## config.mk

```make
export PLATFORM = ihp-sg13g2
export DESIGN_NAME = spi_master_arbiter
export DESIGN_NICKNAME = d
export VERILOG_FILES = /design/src/rtl/spi_master_arbiter.sv
export SDC_FILE = /design/constraint.sdc
export NUM_CORES = 1
export LEC_CHECK = 0
export BUFFER_PORTS_ARGS = -buffer_cell sg13g2_buf_2
export CAP_MARGIN = 25
export CORE_UTILIZATION = 30
export DETAILED_ROUTE_END_ITERATION = 7
export PLACE_DENSITY = 0.53
export SYNTH_ARGS = -nofsm -noshare
export SYNTH_HDL_FRONTEND = slang
export SYNTH_SLANG_ARGS = --single-unit
```

## constraint.sdc

```tcl
create_clock -name clk -period 2.2 [get_ports clk]
set_input_delay 0.33 -clock clk [delete_from_list [all_inputs] [get_ports clk]]
set_output_delay 0.33 -clock clk [all_outputs]
set_load 0.03 [all_outputs]
```

## src/rtl/spi_master_arbiter.sv

```systemverilog
// spi_master_arbiter: mode-0, 8-bit SPI master whose bus is shared by NREQ requesters.
// Optional macro SPI_ARB_ROUND_ROBIN_EN selects round-robin arbitration; without it, the lowest index wins.
module spi_master_arbiter #(
   parameter int NREQ    = 2,
   parameter int CLK_DIV = 2
) (
   input  logic              clk,
   input  logic              reset,
   input  logic [NREQ-1:0]   req,
   input  logic [8*NREQ-1:0] tx_data,
   output logic [NREQ-1:0]   grant,
   output logic              done,
   output logic [7:0]        rx_data,
   output logic              busy,
   output logic              sclk,
   output logic [NREQ-1:0]   CS,
   output logic              MOSI,
   input  logic              MISO
);
   localparam int PW = (NREQ > 1) ? $clog2(NREQ) : 1;
   localparam int HW = $clog2(CLK_DIV + 1);
   localparam logic [HW-1:0] HRELOAD = HW'(CLK_DIV - 1);

   typedef enum logic [2:0] {IDLE, SETUP, SHIFT, HOLD, DONE} state_t;

   state_t          state;
   logic [HW-1:0]   hcnt;
   logic [3:0]      bcnt;
   logic [7:0]      tx_sh;
   logic [7:0]      rx_sh;
   logic [PW-1:0]   win_idx;
   logic [NREQ-1:0] win_onehot;
   logic [7:0]      win_byte;

`ifdef SPI_ARB_ROUND_ROBIN_EN
   logic [PW-1:0]   ptr;
   logic [PW-1:0]   ptr_next;

   assign ptr_next = (win_idx == PW'(NREQ - 1)) ? '0 : win_idx + PW'(1);
`endif

   always_comb begin
      win_idx = '0;
      for (int i = NREQ - 1; i >= 0; i--)
         if (req[i]) win_idx = PW'(i);
`ifdef SPI_ARB_ROUND_ROBIN_EN
      // A requester at or above the pointer outranks every requester below it.
      for (int i = NREQ - 1; i >= 0; i--)
         if (req[i] && (PW'(i) >= ptr)) win_idx = PW'(i);
`endif
   end

   always_comb begin
      win_onehot = '0;
      win_byte   = '0;
      for (int i = 0; i < NREQ; i++) begin
         if (PW'(i) == win_idx) begin
            win_onehot[i] = 1'b1;
            win_byte      = tx_data[8*i +: 8];
         end
      end
   end

   // hcnt counts down each phase; bcnt numbers the 16 sclk half-periods of SHIFT.
   always_ff @(posedge clk) begin
      if (reset) begin
         state   <= IDLE;
         grant   <= '0;
         done    <= 1'b0;
         rx_data <= '0;
         busy    <= 1'b0;
         sclk    <= 1'b0;
         CS      <= '1;
         MOSI    <= 1'b0;
         hcnt    <= '0;
         bcnt    <= '0;
         tx_sh   <= '0;
         rx_sh   <= '0;
`ifdef SPI_ARB_ROUND_ROBIN_EN
         ptr     <= '0;
`endif
      end else begin
         case (state)
            IDLE: begin
               done <= 1'b0;
               if (|req) begin
                  grant <= win_onehot;
                  CS    <= ~win_onehot;
                  tx_sh <= win_byte;
                  MOSI  <= win_byte[7];
                  rx_sh <= '0;
                  sclk  <= 1'b0;
                  busy  <= 1'b1;
                  hcnt  <= HRELOAD;
                  state <= SETUP;
`ifdef SPI_ARB_ROUND_ROBIN_EN
                  ptr   <= ptr_next;
`endif
               end
            end
            SETUP: begin
               if (hcnt == '0) begin
                  hcnt  <= HRELOAD;
                  bcnt  <= '0;
                  state <= SHIFT;
               end else begin
                  hcnt <= hcnt - HW'(1);
               end
            end
            SHIFT: begin
               if (hcnt == '0) begin
                  hcnt <= HRELOAD;
                  sclk <= ~sclk;
                  bcnt <= bcnt + 4'd1;
                  if (!sclk) begin
                     rx_sh <= {rx_sh[6:0], MISO};
                  end else if (bcnt != 4'd15) begin
                     tx_sh <= {tx_sh[6:0], 1'b0};
                     MOSI  <= tx_sh[6];
                  end
                  if (bcnt == 4'd15) state <= HOLD;
               end else begin
                  hcnt <= hcnt - HW'(1);
               end
            end
            HOLD: begin
               if (hcnt == '0) begin
                  CS      <= '1;
                  MOSI    <= 1'b0;
                  done    <= 1'b1;
                  rx_data <= rx_sh;
                  state   <= DONE;
               end else begin
                  hcnt <= hcnt - HW'(1);
               end
            end
            DONE: begin
               done  <= 1'b0;
               grant <= '0;
               busy  <= 1'b0;
               state <= IDLE;
            end
            default: state <= IDLE;
         endcase
      end
   end
endmodule

```

==> impl_summary.md, run 1 <==
Floorplanning
Once the floorplan was initialized, standard cells occupied between 30% and 40% of the core. The number of top-level design ports is 37. The floorplan step defined a die boundary enclosing 0.0221 mm^2. The die is 149 um tall. The number of well-tap cells placed is 0. Row generation in the floorplan step produced 29 rows.

The floorplan core area is 0.0124 mm^2. The die outline width is 149 um.

Final layout
The repair_antennas step left the layout with diodes totalling 0. The count of fill cells added during filler insertion is 806. The number of nets in the final layout is between 300 and 400. Relative to the synthesized area, the layout overhead comes to 16.2%. The share of cells above drive strength 1 is between 20% and 30%.

Synthesis
The proportion of synthesized chip area in sequential cells is 50.7%. The cell taking the most area after synthesis is sg13g2_dfrbpq_1. The number of synthesized register bits is 40. The netlist uses 32 different library cells. The warning count from the yosys run is 1. The most used standard cell by instance count after synthesis is sg13g2_dfrbpq_1. In the post-synthesis netlist, the biggest area contributors are sg13g2_dfrbpq_1 51%, sg13g2_mux2_1 6.6%, sg13g2_a21oi_1 6.3%. In the synthesized netlist, the cells that appear most often are 40 x sg13g2_dfrbpq_1, 27 x sg13g2_a21oi_1, 27 x sg13g2_nand2_1. In the synthesized netlist the dominant register cell turns out to be sg13g2_dfrbpq_1. The mapped netlist covers 0.00387 mm^2.

The area share of the leading cell type in the synthesized netlist is roughly half. Synthesis produced about 220 cells. The average cell area after synthesis is 17.3 um^2.

Critical path
The worst setup path is captured at a flop. The critical path contains buffers and inverters numbering 2 combined. The critical path data required time is 2.31 ns. The cell repeated most along the worst path is sg13g2_mux2_1. The largest individual stage delay along the critical path comes from the cell sg13g2_nor2b_1. The critical path data arrival time is 1.35 ns. The signal on the critical path passes through buf_2, nor2b_1, buf_1, mux2_1, mux2_1, nand2_1, a21oi_2. The startpoint type of the worst setup path is a primary input. The setup path with the least slack is of type in2reg. The maximum fanout encountered on the critical timing path is 7. On the critical path the largest part of the delay comes from simple AND/OR/NAND/NOR gates. In this design, the stage delay of the slowest critical-path cell is between 0.3 and 0.4 ns.

Timing
After layout, the worst setup slack is 0.961 ns. The final-layout setup total negative slack is 0 ns. The setup violation total in the final timing report is 0. The slew at the pin closest to its max-slew limit is 0.384 ns. The ratio of final minimum period to clock period is between 50% and 60%. The count of endpoints failing hold in the final timing report is 0. The number of slew-limit violations in the final report was 0.

Timing would allow up to 807 MHz. After layout, the minimum clock period comes to 1.24 ns. The max-fanout violation count is 0. The worst slew slack as a fraction of its limit is between 80% and 90%. Setup repair after global routing left no endpoint under its margin. For the final database, setup skew stands at 0.00499 ns.

Power
The internal power component is around 1.3 mW. The part of the total power dissipated in the clock network is 18.5%. The switching power total is 377 uW.

The power per cell area is 378 mW/mm^2. The share of total power dissipated in combinational logic is 17.9%. The worst ir drop on vdd is 2.76 mV. Summed over all cells, the static leakage comes to around 500 nW. The switching fraction of total power is 22.2%.

The relative contribution of sequential cells to total power is a little under two thirds.

Detailed routing
The post-route antenna net violation count is 0. In the routed layout, each cell is associated on average with a via count of 5.41. The detailed router finished its first iteration with 98 violations. The average wire length per cell after detail routing is 20.9 um. The number of iterations in the first detailed-routing pass is 4. The total detailed-routing wirelength is 6440 um.

In the routed design, unresolved DRC markers number 0. For this block, the via count after detailed routing is around 1700.

Run
Max-cap violations in this run came to 0.

Clock tree
The number of hold-repair buffers added at the cts stage is 0. The later pin in the worst-skew pair is clocked with a latency of 0.23 ns. The number of sinks driven by the clock tree is 40.

Gates resized during post-CTS repair numbered 0. The number of buffers on the longest clock path is 2. The clock tree from TritonCTS is built. Once the clock tree was built, the setup fixing pass inserted 0 buffers.

The clock transition time at the flip-flop clock pins of the worst setup and hold paths is roughly 0.04 ns. The number of buffers added by the clock tree synthesis step is 9. The cell sitting at the root of the clock tree is a sg13g2_buf_4. In this run the number of H-tree levels came out at 3.

Place
The number of buffers inserted by port buffering is 36. Timing analysis after detailed placement gives a worst setup slack of 0.700 ns. The wire-length estimate of the detail-placed layout is 5020 um. The routability congestion estimate is roughly 0.44.

Global route
For this run, the total global-route usage over all layers was measured as 4.20%. The first global-routing pass estimated about 10000 um of wire. The via count of the first global-routing pass was 1753. The pin count of the biggest net entering global routing is 9.

The initial antenna violation count is 0. The sum of overflow across all layers after global routing is 0.

Hold path
The tightest min-delay check is of the in2reg type.

Run status
The flow ran to the end, and the final reports show no timing, DRC or antenna violations.
-- cell families after synthesis --
logic type                count (synthesis)  synth area share [%]
AOI/OAI and AO/OA                        59                  15.7
buffers and inverters                    19                  6.24
muxes                                    14                  6.57
xor gates and xnor gates                  2                 0.751
other                                     1                 0.188
DFF                                      40                  50.7
and+or+nand+nor                          89                  19.9
-- metrics by stage --
stage | instance area [um^2] | cells | total power [mW] | hold WS [ns] | util (%)
floorplan | 4150 | 263 | 1.37 | 0.268 | -
global placement | 4360 | 299 | 1.40 | 0.277 | 35.1
detailed placement | 4360 | 299 | 1.40 | 0.276 | 35.1
CTS | 4490 | 308 | 1.71 | 0.257 | 36.2
global route | 4490 | 308 | 1.78 | 0.255 | 36.2
finish | 4490 | 308 | 1.70 | 0.262 | 36.2
-- routing by layer --
layer / global-route usage, % / vias up / routed length, um
Metal1: - / 933 / -
Metal2: 10.4 / 717 / 3610
Metal3: 6.75 / 16 / 2750
Metal4: 0 / 0 / 73
Metal5: 0 / - / 0
-- cells in the final DEF (no fill, tap or decap), types with 6 or more instances in the layout --
cell type	count
sg13g2_nand2_2	8
sg13g2_buf_1	13
sg13g2_tiehi	40
sg13g2_o21ai_1	10
sg13g2_inv_1	6
sg13g2_a21oi_1	27
sg13g2_a22oi_1	11
sg13g2_buf_2	36
sg13g2_dfrbpq_1	40
sg13g2_nor2_1	20
sg13g2_nand2_1	27
sg13g2_mux2_1	14
sg13g2_a21oi_2	6
sg13g2_buf_4	9
sg13g2_nor3_1	6
-- flip-flops by register name (all words and copies together), names as in the netlist --
register,flops
rx_data,8
rx_sh,8
tx_sh,7
bcnt,4
state,3
CS,2
grant,2
hcnt,2
MOSI,1
busy,1
done,1
sclk,1
-- final cells by class --
type	count	area [um^2]	area share, %
multi-input combinational	164	1660	36.9
clock buffer	9	131	2.91
sequential	40	1960	43.6
inverter	6	32.7	0.727
tie	40	290	6.46
timing repair buffer	49	421	9.37
-- power groups by stage --
stage               logic [mW]  registers (mW)  clock network, mW
floorplan                0.264            1.10                  0
CTS                      0.307            1.08              0.328
global route             0.340            1.08              0.357
global placement         0.305            1.09                  0
detailed placement       0.305            1.09                  0
finish                   0.305            1.08              0.315
-- worst reg2reg max path, delay by kind of cell, from the launching register on --
| kind | cells | stage delay (ns) |
|---|---|---|
| and+or+nand+nor | 2 | 0.40 |
| DFF | 1 | 0.24 |
| buffers and inverters | 1 | 0.19 |
| xor gates and xnor gates | 1 | 0.14 |
| AOI/OAI and AO/OA | 2 | 0.13 |
-- final timing paths --
check             startpoint       end  slack [ns]  cells after the start
setup reg to reg    state[1]   bcnt[2]        0.98                      6
setup / recovery      req[1]  tx_sh[1]        0.96                      7
hold reg to reg         busy      busy        0.28                      2
hold / removal         reset  grant[0]        0.26                      2
Note: power is estimated with default switching activity, not from simulation.
==> inputs of run 2 (changes only) <==
--- a/config.mk
+++ b/config.mk
@@ -5,11 +5,12 @@
 export SDC_FILE = /design/constraint.sdc
 export NUM_CORES = 1
 export LEC_CHECK = 0
+export ABC_AREA = 1
 export BUFFER_PORTS_ARGS = -buffer_cell sg13g2_buf_2
 export CAP_MARGIN = 25
 export CORE_UTILIZATION = 30
 export DETAILED_ROUTE_END_ITERATION = 7
-export PLACE_DENSITY = 0.53
+export PLACE_DENSITY = 0.55
 export SYNTH_ARGS = -nofsm -noshare
 export SYNTH_HDL_FRONTEND = slang
 export SYNTH_SLANG_ARGS = --single-unit
==> constraint.sdc (replaced) <==
create_clock -name clk -period 1.1 [get_ports clk]
set_input_delay 0.165 -clock clk [delete_from_list [all_inputs] [get_ports clk]]
set_output_delay 0.165 -clock clk [all_outputs]
set_load 0.03 [all_outputs]
==> impl_summary.md, run 2 <==
Run status
The run finished with clean final reports.

Detailed routing
The detailed-routed wire length on Metal4 was 37 um (-49%). The total detailed-routing wirelength is 6780 um (+5.3%). The remaining routing DRC violations came to 0 (unchanged). The post-route Metal2 wirelength came to 3880 um (+7.3%). The number of iterations in the first detailed-routing pass is 4 (unchanged). The via count is 1824 (+9.5%).

The number of DRC markers after the initial detailed-route iteration is 59 (-40%). The post-route antenna net violation count is 0 (unchanged). The total Metal3 wirelength after detailed routing was 2860 um (+4.0%). The average wire length per cell after detail routing is 18.3 um (-13%). The number of vias per cell is 4.92 (-9.1%).

Timing
The max-fanout violation count is 0 (unchanged). The final worst clock skew is 0.00785 ns (+0.00286 ns). The ratio of final minimum period to clock period is 94.7%.

The clock period minus worst slack is 1.04 ns. The worst slew slack as a fraction of its limit is 93.0% (+8.3 points). The count of endpoints failing hold in the final timing report is 0 (unchanged). The smallest hold slack is 0.117 ns (-0.145 ns). The slew at the pin closest to its max-slew limit is 0.175 ns (-0.209 ns). Setup repair after global routing could not meet its margin everywhere. The number of slew-limit violations in the final report is 0 (unchanged). Based on the critical path, the design can be clocked at up to just under 1000 MHz. The setup violation total in the final timing report is 0 (unchanged).

Final layout
The sequential standard cell area is 0.00197 mm^2 (+0.28%). The number of nets in the final layout is 394 (+19%). The area growth from synthesis to layout is 25.6%. The multi-input gate area in the final layout was 0.00155 mm^2 (-6.3%). The count of fill cells added during filler insertion is 825 (+2.4%).

The antenna cell count is 0 (unchanged). In the final layout, the registers with the most flip-flops are rx_data: 8 flops, rx_sh: 8 flops, tx_sh: 7 flops. The library cells used most frequently in the layout, excluding fill and tap cells, are 46 x sg13g2_nand2_1, 46 x sg13g2_buf_2, 40 x sg13g2_tiehi. The post-layout instance count excluding filler cells is 371 (+20%).

The share of cells above drive strength 1 is 23.7% (+2.6 points).

Synthesis
The post-synthesis instance area is 0.00380 mm^2 (-1.9%). The number of synthesized register bits was 40 (unchanged). The warning count from the yosys run is 1 (unchanged). The most used standard cell by instance count after synthesis is sg13g2_nand2_1. The number of library cell types mapped by synthesis was 21 (-34%). The average cell area after synthesis was 14.4 um^2 (-17%).

The area share of the leading cell type in the synthesized netlist came to 51.6% (+0.96 points). Ranked by total cell area, the synthesized netlist is headed by sg13g2_dfrbpq_1 52%, sg13g2_nand2_1 9.2%, sg13g2_a21oi_1 8.6%. Ranked by instance count, the synthesized netlist is headed by 48 x sg13g2_nand2_1, 40 x sg13g2_dfrbpq_1, 36 x sg13g2_a21oi_1. The proportion of synthesized chip area in sequential cells is 51.6% (+0.96 points). The synthesized design spends more area on one cell type than any other, namely sg13g2_dfrbpq_1. The flip-flop cell with the highest count after synthesis is sg13g2_dfrbpq_1.

The post-synthesis cell count came to 264 (+18%).

Place
The number of buffers inserted by port buffering is 36 (unchanged). The routability congestion estimate is 0.462 (+4.3%). The cell total after placement came to 354 (+18%). The HPWL after detailed placement is 5340 um (+6.4%).

Global route
The sum of overflow across all layers after global routing was 0 (unchanged). The wire length of the first global-routing pass is 10600 um (+3.6%). The initial antenna violation count came to 0 (unchanged).

The pin count of the biggest net entering global routing is 9 (unchanged). The via count of the first global-routing pass is 1841 (+5.0%). The total global routing track utilization is 4.40% (+0.20 points).

Power
The static leakage power is 480 nW (-5.9%). The combinational cell fraction of total power is 32.4% (+15 points). The worst ir drop on vdd was 18.0 mV (+550%).

The part of the total power dissipated in the clock network is 13.6% (-4.9 points). The switching fraction of total power is 27.6% (+5.4 points). The internal power component is 3.32 mW (+150%). The relative contribution of sequential cells to total power was 54.0% (-9.5 points). The switching power total was 1.26 mW (+240%). The power per cell area came to 962 mW/mm^2 (+150%).

Clock tree
The clock tree from TritonCTS is built. The number of buffers on the longest clock path came to 2 (unchanged). The latest clock arrival within the worst-skew pair came to 0.23 ns (about the same). The number of buffers added by the clock tree synthesis step is 9 (unchanged).

The number of sinks driven by the clock tree is 40 (unchanged). The clock transition time at the flip-flop clock pins of the worst setup and hold paths came to 0.04 ns (about the same). The number of levels in the clock H-tree is 3 (unchanged).

In this run the clock root is driven by a sg13g2_buf_4.

Floorplanning
The floorplan die area is 0.0218 mm^2 (-1.4%). The number of placement rows is 29 (unchanged). The starting density of the core is 31.0% (-0.19 points). The number of top-level design ports came to 37 (unchanged). The height of the die is 147 um (-0.72%). The number of well-tap cells placed is 0 (unchanged). The floorplan core area is 0.0123 mm^2 (-1.3%). The die outline width is 147 um (-0.72%).

Critical path
The maximum fanout encountered on the critical timing path is 4 (-3). The worst setup path is of the reg2reg kind. The critical path data required time was 1.20 ns (-1.11 ns). The critical path data arrival time is 1.14 ns (-0.21 ns).

The slowest stage of the critical path belongs to the cell sg13g2_dfrbpq_2. The worst setup path is launched from a flop. The sort of element at the end of the critical path is a flop. The peak per-stage delay on the critical path is 0.20 ns (-0.14 ns). The critical path goes through inv_4, nand2_2, nor2_2, buf_1, nand2_1, nand2_2, nor2_2, buf_2, inv_1, nand2_1, a21oi_2.

Run
The number of max-capacitance violations reported came to 0 (unchanged).

Hold path
In this run the worst hold path is classified as in2reg.
==> run 2: changes by cell type after synthesis, moves of 5 or more <==
cell	delta
sg13g2_inv_1	+29
sg13g2_nand2_1	+21
sg13g2_o21ai_1	+17
sg13g2_mux2_1	-14
sg13g2_nor2b_1	+14
sg13g2_a21oi_1	+9
sg13g2_a22oi_1	-8
sg13g2_a21oi_2	-6
sg13g2_and2_1	-5
==> run 2: layout make-up <==
cell class	instances	area share (%)
Sequential cell	40	41.2
Tie cell	40	6.09
Timing Repair Buffer	67	12.6
Clock buffer	9	2.74
Inverter	38	4.76
Multi-Input combinational cell	177	32.6
==> run 2: repair_timing <==
action,4_1_cts,5_1_grt
hold buffers,0,0
setup buffers,2,6
hold endpoints to repair,0,0
pin swaps,1,8
setup endpoints to repair,10,31
resized for setup,1,22
==> run 2: power groups by stage <==
stage          Clock (mW)  Sequential (mW)  Combinational, mW
2_1_floorplan           0             2.57              0.894
3_3_place_gp            0             2.49               1.32
3_5_place_dp            0             2.50               1.33
4_1_cts             0.647             2.47               1.36
5_1_grt             0.705             2.50               1.66
6_report            0.622             2.48               1.49
==> run 2: logic make-up (layout without fill, tap and decap cells) <==
kind of cell,after synthesis,after routing,share of synthesized area [%]
DFF,40,40,51.6
AOI/OAI and AO/OA,66,66,15.9
other,1,40,0.191
buffers and inverters,46,114,8.17
and+or+nand+nor,111,111,24.1
==> run 2: worst max-delay path: cells and delay by family, from the launching register on <==
kind	cells	cell delay [ns]
and+or+nand+nor	6	0.40
AOI/OAI and AO/OA	1	0.06
buffers and inverters	4	0.26
DFF	1	0.20
==> run 2: stage by stage <==
step / instance area [um^2] / util, % / TNS, ns / setup WS [ns] / power, mW
after detailed placement: 4500 / 36.7 / -0.279 / -0.0500 / 3.83
after floorplan: 4080 / - / 0 / 0.162 / 3.47
after global placement: 4500 / 36.7 / 0 / 0.0248 / 3.82
after global routing: 4770 / 38.9 / -0.0268 / -0.0129 / 4.86
after CTS: 4650 / 37.9 / 0 / 0.00565 / 4.48
final: 4770 / 38.9 / 0 / 0.0585 / 4.59
==> run 2: routing by layer <==
| layer | track usage, % | share of wire, % | up-vias |
|---|---|---|---|
| Metal1 | - | - | 1052 |
| Metal5 | 0 | 0 | - |
| Metal2 | 10.8 | 57 | 762 |
| Metal3 | 7.24 | 42 | 10 |
| Metal4 | 0 | 0.55 | 0 |
==> run 2: path summary, 6_finish.rpt <==
| check | startpoint | end | slack [ns] | cells after the start |
|---|---|---|---|---|
| max | state[2] | tx_sh[0] | 0.06 | 11 |
| min reg2reg | hcnt[1] | hcnt[1] | 0.29 | 2 |
| min | MISO | rx_sh[0] | 0.12 | 3 |
| max reg2reg | state[2] | tx_sh[0] | 0.06 | 11 |
